`config.mk`:
```
export PLATFORM = ihp-sg13g2
export DESIGN_NAME = scnn_output_compressor
export DESIGN_NICKNAME = d
export VERILOG_FILES = /design/src/rtl/scnn_output_compressor.sv
export SDC_FILE = /design/constraint.sdc
export NUM_CORES = 1
export LEC_CHECK = 0
export BUFFER_PORTS_ARGS = -buffer_cell sg13g2_buf_2
export CAP_MARGIN = 40
export CORE_MARGIN = 20
export CORE_UTILIZATION = 40
export CTS_CLUSTER_SIZE = 8
export DETAILED_ROUTE_END_ITERATION = 10
export PLACE_DENSITY = 0.62
export SLEW_MARGIN = 5
export SYNTH_ARGS = -nofsm -noshare
export SYNTH_HDL_FRONTEND = slang
export SYNTH_SLANG_ARGS = --single-unit
```
`constraint.sdc`:
```
create_clock -name clk -period 3 [get_ports clk]
set_input_delay 0.3 -clock clk [delete_from_list [all_inputs] [get_ports clk]]
set_output_delay 0.3 -clock clk [all_outputs]
set_load 0.1 [all_outputs]
```
`src/rtl/scnn_output_compressor.sv`:
```
// rtl/scnn_output_compressor.sv - snapshots the accumulator plane, requantises it and streams nonzeros as (value, index)
module scnn_output_compressor #(
  parameter int N_OUT = 16,
  parameter int ACC_W = 32,
  parameter int ACT_W = 16,
  parameter int IDX_W = 4,
  parameter int SHIFT = 0
) (
  input  logic                        clk,
  input  logic                        rst_n,
  input  logic                        start,
  input  logic [3:0]                  out_dim,
  input  logic [N_OUT-1:0][ACC_W-1:0] acc_in,
  output logic                        busy,
  output logic                        o_valid,
  input  logic                        o_ready,
  output logic [ACT_W-1:0]            o_value,
  output logic [IDX_W-1:0]            o_index,
  output logic                        o_last,
  output logic                        done,
  output logic [4:0]                  nnz_count
);

  typedef enum logic [1:0] {IDLE, STREAM, DONE} state_t;

  state_t                        state, state_nxt;
  logic [N_OUT-1:0][ACT_W-1:0]   val, val_cap;
  logic [N_OUT-1:0]              mask, mask_cap, mask_nxt;
  logic [4:0]                    nnz_cap;
  logic [7:0]                    dim_sq;
  logic [4:0]                    limit;
  logic [IDX_W-1:0]              head;

  // Negative values go to zero; the sign bit is tested before the shift result is used.
  function automatic logic [ACT_W-1:0] requant(input logic [ACC_W-1:0] a);
    logic [ACC_W-1:0] r;
    r = a >> SHIFT;
    if (a[ACC_W-1])
      return '0;
    else if (r > ACC_W'({ACT_W{1'b1}}))
      return '1;
    else
      return r[ACT_W-1:0];
  endfunction

  assign dim_sq = 8'(out_dim) * 8'(out_dim);
  assign limit  = (dim_sq > 8'd16) ? 5'd16 : dim_sq[4:0];

  always_comb begin
    val_cap  = '0;
    mask_cap = '0;
    nnz_cap  = '0;
    for (int i = 0; i < N_OUT; i++) begin
      val_cap[i]  = requant(acc_in[i]);
      mask_cap[i] = (5'(i) < limit) && (val_cap[i] != '0);
      nnz_cap     = nnz_cap + 5'(mask_cap[i]);
    end
  end

  // Priority encoder: lowest set mask bit is the next element out.
  always_comb begin
    head = '0;
    for (int i = N_OUT - 1; i >= 0; i--)
      if (mask[i]) head = IDX_W'(i);
  end

  assign busy    = (state != IDLE);
  assign done    = (state == DONE);
  assign o_valid = (state == STREAM);
  assign o_last  = o_valid && (mask != '0) && ((mask & (mask - N_OUT'(1))) == '0);
  assign o_value = o_valid ? val[head] : '0;
  assign o_index = o_valid ? head : '0;

  always_ff @(posedge clk or negedge rst_n) begin
    if (!rst_n)
      state <= IDLE;
    else
      state <= state_nxt;
  end

  always_comb begin
    state_nxt = state;
    mask_nxt  = mask;
    case (state)
      IDLE:    if (start) state_nxt = (mask_cap != '0) ? STREAM : DONE;
      STREAM: begin
        if (o_ready) begin
          mask_nxt[head] = 1'b0;
          if (o_last) state_nxt = DONE;
        end
      end
      DONE:    state_nxt = IDLE;
      default: state_nxt = IDLE;
    endcase
  end

  always_ff @(posedge clk or negedge rst_n) begin
    if (!rst_n) begin
      val       <= '0;
      mask      <= '0;
      nnz_count <= '0;
    end else if (state == IDLE && start) begin
      val       <= val_cap;
      mask      <= mask_cap;
      nnz_count <= nnz_cap;
    end else begin
      mask      <= mask_nxt;
    end
  end

endmodule
```
==> results.tsv, run 1 <==
metric	value	unit
outcome	complete, no violations	
simple-gate share of the synthesized area	0.241	
Mapped Cells	2008	
Max Freq	350	MHz
hold buffers post-CTS	0	
clock slew at reported path FFs	0.03	ns
IO buf count	548	
worst r2r src	mask[14]$_DFFE_PN0P_	
Mapped Area	30400	sq um
root buffer cell	buf_8	
Worst Path Required	2.70	ns
Synth Net Count	2528	
WS Path Type	reg2out	
largest net degree at the start of global routing	9	
Fin. Hold Viols	0	
cell depth of the worst flop-to-flop path	14	
final wirelength	95200	um
DRT Pass-1 Iters	5	
largest family of logic cells by synthesized area	simple AND/OR/NAND/NOR gates	
number of global-route vias before repair	18100	
first-pass GRT wire length	136000	um
final setup vio count	0	
max-fanout violation count	0	
Slew Viols, Final	0	
CTS buffer count	44	
WL Metal2	47300	um
startpoint types	flip-flop	
Final nets	3205	
Slew HR	0.758	
period utilization	0.953	
H-tree depth	3	
count of different cell masters after synthesis	36	
Remaining Overflow, GRT	0	
Core ar.	75000	sq um
post-route minimum period	2.86	ns
IO Count	549	
initial antenna violation count	0	
HP Start	acc_in[488]	
# Max-Cap Violations	0	
most common cell after layout, fill and taps aside	buf_2	
most area-consuming cells after synthesis	dfrbpq_1, a21o_1, o21ai_1	
final setup skew	0.0121	ns
sequential share of the synthesized area	0.450	
Hold Path End	val[248]$_DFFE_PN0P_	
crit path max fanout	7	
Max clock buf depth	3	
Detailed Route Iter0 Violations	1014	
top cell type's share of synthesized area	0.450	
# diodes	0	
commonest non-fill, non-tap cells in the layout	buf_2, dfrbpq_1, buf_1	
P&R area growth vs syn	26.1	%
Worst-Margin Slew	0.607	ns
cell area power density	232	nW/um^2
GPL Wtd Cong	0.634	
FF-to-FF End	state[1]$_DFFE_PN0P_	
clock sinks	279	
R2R Setup Slk	0.78	ns
YS warnings	1	
drt drc	0	
All-Layer GR Usage	0.119	
mean area per synthesized cell	15.1	sq um
leading area contributor after synthesis	dfrbpq_1	
DR vias/cell	6.55	
leakage dissipation	2520	nW
post-synthesis mux area share	0.0412	
critical path arrival	2.56	ns
placed cell area	35900	sq um
Tot Pwr	8.91	mW
drt wl/cell	35.4	um
Hold/Removal Path Class	in2reg	
DIE HEIGHT	316	um
via count	17600	
Seq cells post-synth	279	
Initial Util	0.406	
critical path endpoint category	primary output	
Compound-Gate Fraction of Synth Area	0.200	
Die Area	99700	sq um
clock tree from TritonCTS	done	
share of cells above drive strength 1	0.245	
hold path depth	3	
Final ANT Viol Nets	0	
Die X	316	um
Max VDD drop	4.35	mV
DR WL Metal3	43700	um
dpl hpwl	82200	um
Finished Cell Area	38300	sq um
FP Rows	72	
xor/xnor cell area share of the yosys netlist	0.00764	
Metal4 WL	4090	um
Worst-Skew Late Latency	0.31	ns
TAP cells	0	
## stage by stage
| stage | TNS, ns | instances | setup slack [ns] | utilization | hold slack, ns |
|---|---|---|---|---|---|
| floorplan | 0 | 2008 | 0.437 | - | 0.263 |
| global route | -0.00533 | 2689 | -0.00359 | 0.511 | 0.201 |
| finish | 0 | 2689 | 0.142 | 0.511 | 0.235 |
| global placement | 0 | 2638 | 0.156 | 0.479 | 0.273 |
| CTS | 0 | 2688 | 0.000851 | 0.507 | 0.201 |
| detailed placement | 0 | 2638 | 0.107 | 0.479 | 0.276 |
## where the power goes
group | internal (mW) | total [mW] | switching [mW]
logic | 0.271 | 0.591 | 0.321
registers | 5.03 | 5.03 | 0
clock network | 2.15 | 3.28 | 1.13
## Yosys cell counts (all sizes together)
| library cell | count |
|---|---|
| a21o | 192 |
| a21oi | 93 |
| a221oi | 5 |
| a22oi | 67 |
| and2 | 16 |
| and3 | 2 |
| and4 | 3 |
| buf | 208 |
| dfrbpq | 279 |
| inv | 25 |
| mux2 | 69 |
| nand2 | 169 |
| nand2b | 10 |
| nand3 | 5 |
| nand3b | 1 |
| nand4 | 33 |
| nor2 | 223 |
| nor2b | 2 |
| nor3 | 202 |
| nor4 | 144 |
| o21ai | 221 |
| or2 | 14 |
| or3 | 8 |
| or4 | 1 |
| xnor2 | 15 |
| xor2 | 1 |
## critical path: stages (launching register included)
cell,delay [ns]
dfrbpq_1,0.22
nand2b_1,0.10
a21oi_1,0.10
o21ai_1,0.07
a21o_1,0.13
a21oi_1,0.08
o21ai_1,0.11
a21oi_2,0.17
buf_4,0.19
buf_1,0.16
mux2_1,0.20
a22oi_1,0.12
a21oi_2,0.12
nor4_2,0.20
nor2_1,0.11
buf_4,0.16
## flip-flops by register name, summed over array words and instances, names as in the netlist
register and count:
val 256, mask 16, nnz_count 5, state 2
## cell type report
class	instances	area, sq um
Fill cell	4329	36700
Clock inverter	1	5.44
Inverter	25	136
Sequential cell	279	13700
Clock buffer	49	2030
Multi-Input combinational cell	1496	15100
Timing Repair Buffer	839	7440
## logic make-up after synthesis
group / Yosys count
buffers and inverters: 233
AO/OA/AOI/OAI: 578
flip-flops: 279
multiplexers: 69
AND/OR/NAND/NOR: 833
XOR/XNOR: 16
## metal layers
layer	track usage	part of all wire
Metal2	0.281	0.50
Metal3	0.199	0.46
Metal4	0.00650	0.043
Metal5	0	0.00082
## worst max-delay path by stage
stage                          from                  endpoint  slack (ns)  depth (start not counted)
2_1_floorplan  mask[14]$_DFFE_PN0P_               o_value[10]        0.44                         16
3_3_place_gp             acc_in[38]  nnz_count[4]$_DFFE_PN0P_        0.16                         15
3_5_place_dp            acc_in[243]  nnz_count[4]$_DFFE_PN0P_        0.11                         15
4_1_cts        mask[14]$_DFFE_PN0P_                o_value[5]      0.0009                         17
5_1_grt        mask[15]$_DFFE_PN0P_               o_value[13]      -0.004                         17
6_report       mask[14]$_DFFE_PN0P_                o_value[7]        0.14                         15
## timing repair
action                                 CTS  global route
cloned                                   0             0
pin swaps                                0             4
setup buffers                            0             1
resized for setup                       11            56
endpoints found under the hold margin    0             0
setup endpoints to repair               15            17
No activity file was read; power rests on OpenSTA's default activity.
==> inputs of run 2 (changes only) <==
--- a/config.mk
+++ b/config.mk
@@ -8,10 +8,10 @@
 export BUFFER_PORTS_ARGS = -buffer_cell sg13g2_buf_2
 export CAP_MARGIN = 40
 export CORE_MARGIN = 20
-export CORE_UTILIZATION = 40
+export CORE_UTILIZATION = 54
 export CTS_CLUSTER_SIZE = 8
 export DETAILED_ROUTE_END_ITERATION = 10
-export PLACE_DENSITY = 0.62
+export PLACE_DENSITY = 0.8
 export SLEW_MARGIN = 5
 export SYNTH_ARGS = -nofsm -noshare
 export SYNTH_HDL_FRONTEND = slang
==> results.tsv, run 2 (synthesized netlist as in run 1, its figures left out) <==
metric	value	unit	change
Worst-Margin Slew	0.570	ns	-0.0364 ns
Most Crowded Layer GR	Metal2		
biggest regs	val x256, mask x16, nnz_count x5		
Metal2 GRT Util	0.372		+0.0911
Hold/Removal Path Class	in2reg		
Hold WS	0.230	ns	-0.00514 ns
Largest register FFs	256		unchanged
critical path arrival	2.58	ns	+0.02 ns
Max Freq	347	MHz	-0.84%
R2R Setup Slk	0.76	ns	-0.02 ns
startpoint types	flip-flop		
critical path endpoint category	primary output		
TAP cells	0		unchanged
DR vias/cell	6.82		+4.1%
Core ar.	55600	sq um	-26%
final wirelength	91800	um	-3.5%
initial antenna violation count	0		unchanged
drt drc	0		unchanged
Metal3 usage	0.229		+0.0302
dpl hpwl	77500	um	-5.7%
period utilization	0.961		+0.00810
root buffer cell	buf_8		
TNS Setup	0	ns	unchanged
Finished Cell Area	38500	sq um	+0.51%
cell area power density	230	nW/um^2	-0.84%
Worst-Skew Late Latency	0.31	ns	about the same
final setup vio count	0		unchanged
largest net degree at the start of global routing	9		unchanged
Max VDD drop	5.60	mV	+29%
first-pass GRT wire length	132000	um	-2.7%
share of cells above drive strength 1	0.246		+0.000535
Metal4 Usage GRT	0.0123		+0.00584
placed cell area	36300	sq um	+0.94%
P&R area growth vs syn	26.7	%	
Slew Viols, Final	0		unchanged
IO Count	549		unchanged
IO buf count	548		unchanged
final setup skew	0.00878	ns	-0.00332 ns
max-fanout violation count	0		unchanged
Slew HR	0.773		+0.0145
All-Layer GR Usage	0.149		+0.0298
Die Area	76900	sq um	-23%
DIE HEIGHT	277	um	-12%
hold buffers post-CTS	0		unchanged
Die X	277	um	-12%
clock tree from TritonCTS	done		
Worst Path Required	2.70	ns	about the same
leakage dissipation	1340	nW	-47%
FP Rows	62		-14%
drt wl/cell	34.3	um	-3.0%
# diodes	0		unchanged
Remaining Overflow, GRT	0		unchanged
number of global-route vias before repair	17800		-1.7%
Biggest register	val		
clock sinks	279		unchanged
RSZ-0062 raised after global routing	no		
H-tree depth	3		unchanged
outcome	complete, no violations		
post-route minimum period	2.88	ns	+0.0243 ns
Fin. Hold Viols	0		unchanged
DRT Pass-1 Iters	5		unchanged
clock slew at reported path FFs	0.03	ns	about the same
most common cell after layout, fill and taps aside	buf_2		
Initial Util	0.547		+0.142
Max clock buf depth	3		unchanged
# Max-Cap Violations	0		unchanged
Final ANT Viol Nets	0		unchanged
crit path max fanout	8		+1
Final nets	3191		-0.44%
CTS buffer count	44		unchanged
via count	18200		+3.5%
fillcell total	2614		-40%
final core utilization	0.693		+0.182
commonest non-fill, non-tap cells in the layout	buf_2, dfrbpq_1, buf_1		
GPL Wtd Cong	0.637		+0.47%
WS Path Type	reg2out		
Detailed Route Iter0 Violations	1481		+46%
[run 2: cell count changes in the layout (fill, tap and decap cells not counted), sizes merged]
cell  before  now
buf      888  874
[run 2: power breakdown]
part           switching, mW  internal [mW]
Sequential                 0           5.03
Clock                   1.11           2.15
Combinational          0.313          0.270
Total                   1.42           7.45
[run 2: final cells by class]
class | count | area, sq um | area share
repair buffers | 825 | 7670 | 0.199
multi-input cells | 1496 | 15000 | 0.390
flip-flops and latches | 279 | 13700 | 0.355
clock inverters | 1 | 5.44 | 0.000141
inverters | 25 | 136 | 0.00353
clock buffers | 49 | 2030 | 0.0526
[run 2: layer usage]
layer   up-vias  wire, um
Metal1     8767         -
Metal2     8548     45300
Metal3      911     39800
Metal4       19      6630
Metal5        -        88
[run 2: what timing repair did]
item / in CTS / in global routing
pin swaps: 0 / 2
gates resized for setup: 14 / 29
gates cloned: 0 / 0
setup buffers: 0 / 5
setup endpoints to repair: 16 / 16
[run 2: final timing paths]
| kind | from | end | cells past startpoint |
|---|---|---|---|
| hold reg to reg | val[184]$_DFFE_PN0P_ | val[184]$_DFFE_PN0P_ | 2 |
| setup reg to reg | mask[15]$_DFFE_PN0P_ | state[1]$_DFFE_PN0P_ | 14 |
| hold / removal | acc_in[191] | val[83]$_DFFE_PN0P_ | 4 |
| setup / recovery | mask[14]$_DFFE_PN0P_ | o_value[7] | 15 |
| max in group asynchronous | rst_n | val[45]$_DFFE_PN0P_ | 5 |
| min in group asynchronous | rst_n | val[207]$_DFFE_PN0P_ | 1 |
[run 2: worst max-delay path: stages (launching register included)]
cell	delay, ns
dfrbpq_1	0.23
nand2b_1	0.10
a21oi_1	0.08
o21ai_1	0.11
a21o_1	0.13
a21oi_1	0.07
o21ai_1	0.15
and2_1	0.17
a21o_2	0.19
buf_2	0.13
buf_1	0.22
a22oi_1	0.17
a21oi_1	0.16
nor4_1	0.08
nor2_2	0.14
buf_16	0.13
[run 2: per-stage QoR]
stage	cells	setup slack, ns	power (mW)
global placement	2620	0.260	5.63
floorplan	2008	0.437	5.29
finish	2675	0.118	8.88
CTS	2670	0.0165	8.86
detailed placement	2620	0.149	5.65
global route	2675	0.00437	9.04
==> inputs of run 3 (changes only) <==
--- a/config.mk
+++ b/config.mk
@@ -5,6 +5,7 @@
 export SDC_FILE = /design/constraint.sdc
 export NUM_CORES = 1
 export LEC_CHECK = 0
+export ABC_AREA = 1
 export BUFFER_PORTS_ARGS = -buffer_cell sg13g2_buf_2
 export CAP_MARGIN = 40
 export CORE_MARGIN = 20
==> results.tsv, run 3 <==
metric	value	unit	change
CTS buffer count	44		unchanged
DR WL Metal3	40700	um	+2.2%
Mapped Area	30800	sq um	+1.4%
crit-path max cell delay	0.22	ns	about the same
TNS Setup	0	ns	unchanged
drt drc	0		unchanged
P&R area growth vs syn	26.2	%	
YS warnings	1		unchanged
final setup vio count	0		unchanged
Detailed Route Iter0 Violations	1222		-17%
Core ar.	55900	sq um	+0.61%
final setup skew	0.00708	ns	-0.00171 ns
R2R Setup Slk	0.60	ns	-0.16 ns
Tot Pwr	18.0	mW	+100%
most common cell after layout, fill and taps aside	buf_2		
max-fanout violation count	0		unchanged
Metal4 WL	5340	um	-19%
mean area per synthesized cell	13.7	sq um	-9.8%
post-route minimum period	2.81	ns	-0.0684 ns
number of global-route vias before repair	18800		+5.5%
clock sinks	279		unchanged
Main synth FF type	dfrbpq_1		
xor/xnor cell area share of the yosys netlist	0.00188		-0.00575
worst slack at placement	-0.102	ns	-0.251 ns
clock tree from TritonCTS	done		
IO buf count	548		unchanged
leakage dissipation	1320	nW	-1.7%
top cell type's share of synthesized area	0.444		-0.00601
clock slew at reported path FFs	0.03	ns	about the same
DIE HEIGHT	279	um	+0.58%
WS Path Type	reg2out		
root buffer cell	buf_8		
Mapped Cells	2257		+12%
Remaining Overflow, GRT	0		unchanged
Hold WS	0.201	ns	-0.0289 ns
# Max-Cap Violations	0		unchanged
Worst Path Required	2.70	ns	about the same
leading cell type by number of instances after synthesis	nor2_1		
share of cells above drive strength 1	0.250		+0.00397
top cells by count, synth	nor2_1, nand2_1, a21oi_1, dfrbpq_1, o21ai_1		
most area-consuming cells after synthesis	dfrbpq_1, nor2_1, a21oi_1		
post-synthesis mux area share	0.00707		-0.0342
hold buffers post-CTS	0		unchanged
Compound-Gate Fraction of Synth Area	0.198		-0.00244
slowest cell on the critical path	dfrbpq_2		
Max Freq	355	MHz	+2.4%
period utilization	0.938		-0.0228
Synth Net Count	2777		+9.8%
Setup WS post-layout	0.186	ns	+0.0684 ns
Final ANT Viol Nets	0		unchanged
Die Area	77800	sq um	+1.2%
biggest regs	val x256, mask x16, nnz_count x5		
Worst-Skew Late Latency	0.31	ns	about the same
largest family of logic cells by synthesized area	simple AND/OR/NAND/NOR gates		
Fin. Hold Viols	0		unchanged
critical path arrival	2.51	ns	-0.07 ns
final core utilization	0.696		+0.00260
Slew HR	0.774		+0.00101
commonest non-fill, non-tap cells in the layout	buf_2, nor2_1, nand2_1		
final wirelength	91100	um	-0.80%
Max clock buf depth	3		unchanged
dpl hpwl	76800	um	-0.94%
Die X	279	um	+0.58%
drt wl/cell	30.6	um	-11%
WL Metal2	45000	um	-0.72%
outcome	complete, no violations		
sequential share of the synthesized area	0.444		-0.00601
Largest register FFs	256		unchanged
# diodes	0		unchanged
simple-gate share of the synthesized area	0.279		+0.0383
leading area contributor after synthesis	dfrbpq_1		
IO Count	549		unchanged
critical path cell sequence	inv_2 -> o21ai_1 -> a21oi_1 -> o21ai_1 -> a21oi_1 -> o21ai_1 -> a21oi_1 -> nand2b_2 -> a21o_1 -> nor2b_1 -> buf_4 -> buf_2 -> buf_1 -> nand2_1 -> nand3_1 -> a22oi_1 -> a21oi_2 -> buf_8		
via count	19000		+3.9%
FP Rows	62		unchanged
largest net degree at the start of global routing	9		unchanged
first-pass GRT wire length	132000	um	about the same
TAP cells	0		unchanged
DR vias/cell	6.36		-6.8%
crit path max fanout	8		unchanged
initial antenna violation count	0		unchanged
RSZ-0062 raised after global routing	no		
fillcell total	2766		+5.8%
count of different cell masters after synthesis	33		-8.3%
cell area power density	463	nW/um^2	+100%
Max Used Layer	Metal5		
Hold/Removal Path Class	in2reg		
DRT Pass-1 Iters	5		unchanged
Seq cells post-synth	279		unchanged
Max VDD drop	14.2	mV	+150%
Final nets	3497		+9.6%
H-tree depth	3		unchanged
Initial Util	0.551		+0.00410
Worst-Margin Slew	0.568	ns	-0.00255 ns
GPL Wtd Cong	0.629		-1.2%
Biggest register	val		
startpoint types	flip-flop		
critical path endpoint category	primary output		
All-Layer GR Usage	0.146		-0.00290
Slew Viols, Final	0		unchanged
[run 3: cell count changes after synthesis, sizes merged, moves of 57 or more]
cell | previous run | this run
a21oi | 93 | 283
a21o | 192 | 9
inv | 25 | 110
mux2 | 69 | 12
nor3 | 202 | 7
nor2 | 223 | 449
nand2 | 169 | 343
nor4 | 144 | 32
nand3 | 5 | 122
[run 3: worst paths after layout]
path	cells past startpoint	startpoint	endpoint
worst min-delay path	3	start	state[1]$_DFFE_PN0P_
max in group asynchronous	5	rst_n	val[45]$_DFFE_PN0P_
worst max-delay path	18	mask[15]$_DFFE_PN0P_	o_value[3]
min in group asynchronous	1	rst_n	val[104]$_DFFE_PN0P_
worst min register to register	2	nnz_count[0]$_DFFE_PN0P_	nnz_count[0]$_DFFE_PN0P_
worst max register to register	17	mask[15]$_DFFE_PN0P_	state[0]$_DFFE_PN0P_
[run 3: worst max-delay path: cells and delay by family, from the launching register on]
kind	cells	cell delay [ns]
flops	1	0.22
compound gates	9	1.00
simple gates	4	0.37
buf+inv	5	0.61
[run 3: cells by family after synthesis]
group | Yosys count
compound gates | 646
xor+xnor | 4
buf+inv | 268
flops | 279
mux | 12
simple gates | 1048
[run 3: metal layers]
layer   GRT usage  up-vias
Metal4     0.0101       17
Metal3      0.241      742
Metal1          -     9365
Metal5          0        -
Metal2      0.346     8830
[run 3: area by class of cell]
class	instances	area, sq um	area share
multi-input combinational	1710	15100	0.388
sequential	279	13700	0.351
timing repair buffer	832	7410	0.191
clock buffer	49	2030	0.0521
inverter	110	680	0.0175
clock inverter	1	5.44	0.000140
[run 3: stage by stage]
step / cell area [sq um] / cells
finish: 38900 / 2981
floorplan: 30800 / 2257
global route: 38900 / 2981
global placement: 36400 / 2925
CTS: 38600 / 2975
detailed placement: 36400 / 2925
[run 3: what timing repair did]
action	CTS	global route
setup endpoints to repair	16	20
setup buffers	0	6
gates resized for setup	27	50
cloned	0	0
pin swaps	0	7
[run 3: report_power, final]
| part | switching, mW | internal (mW) |
|---|---|---|
| registers | 0.749 | 7.43 |
| logic | 4.33 | 2.22 |
| clock network | 1.13 | 2.15 |
| total | 6.21 | 11.8 |
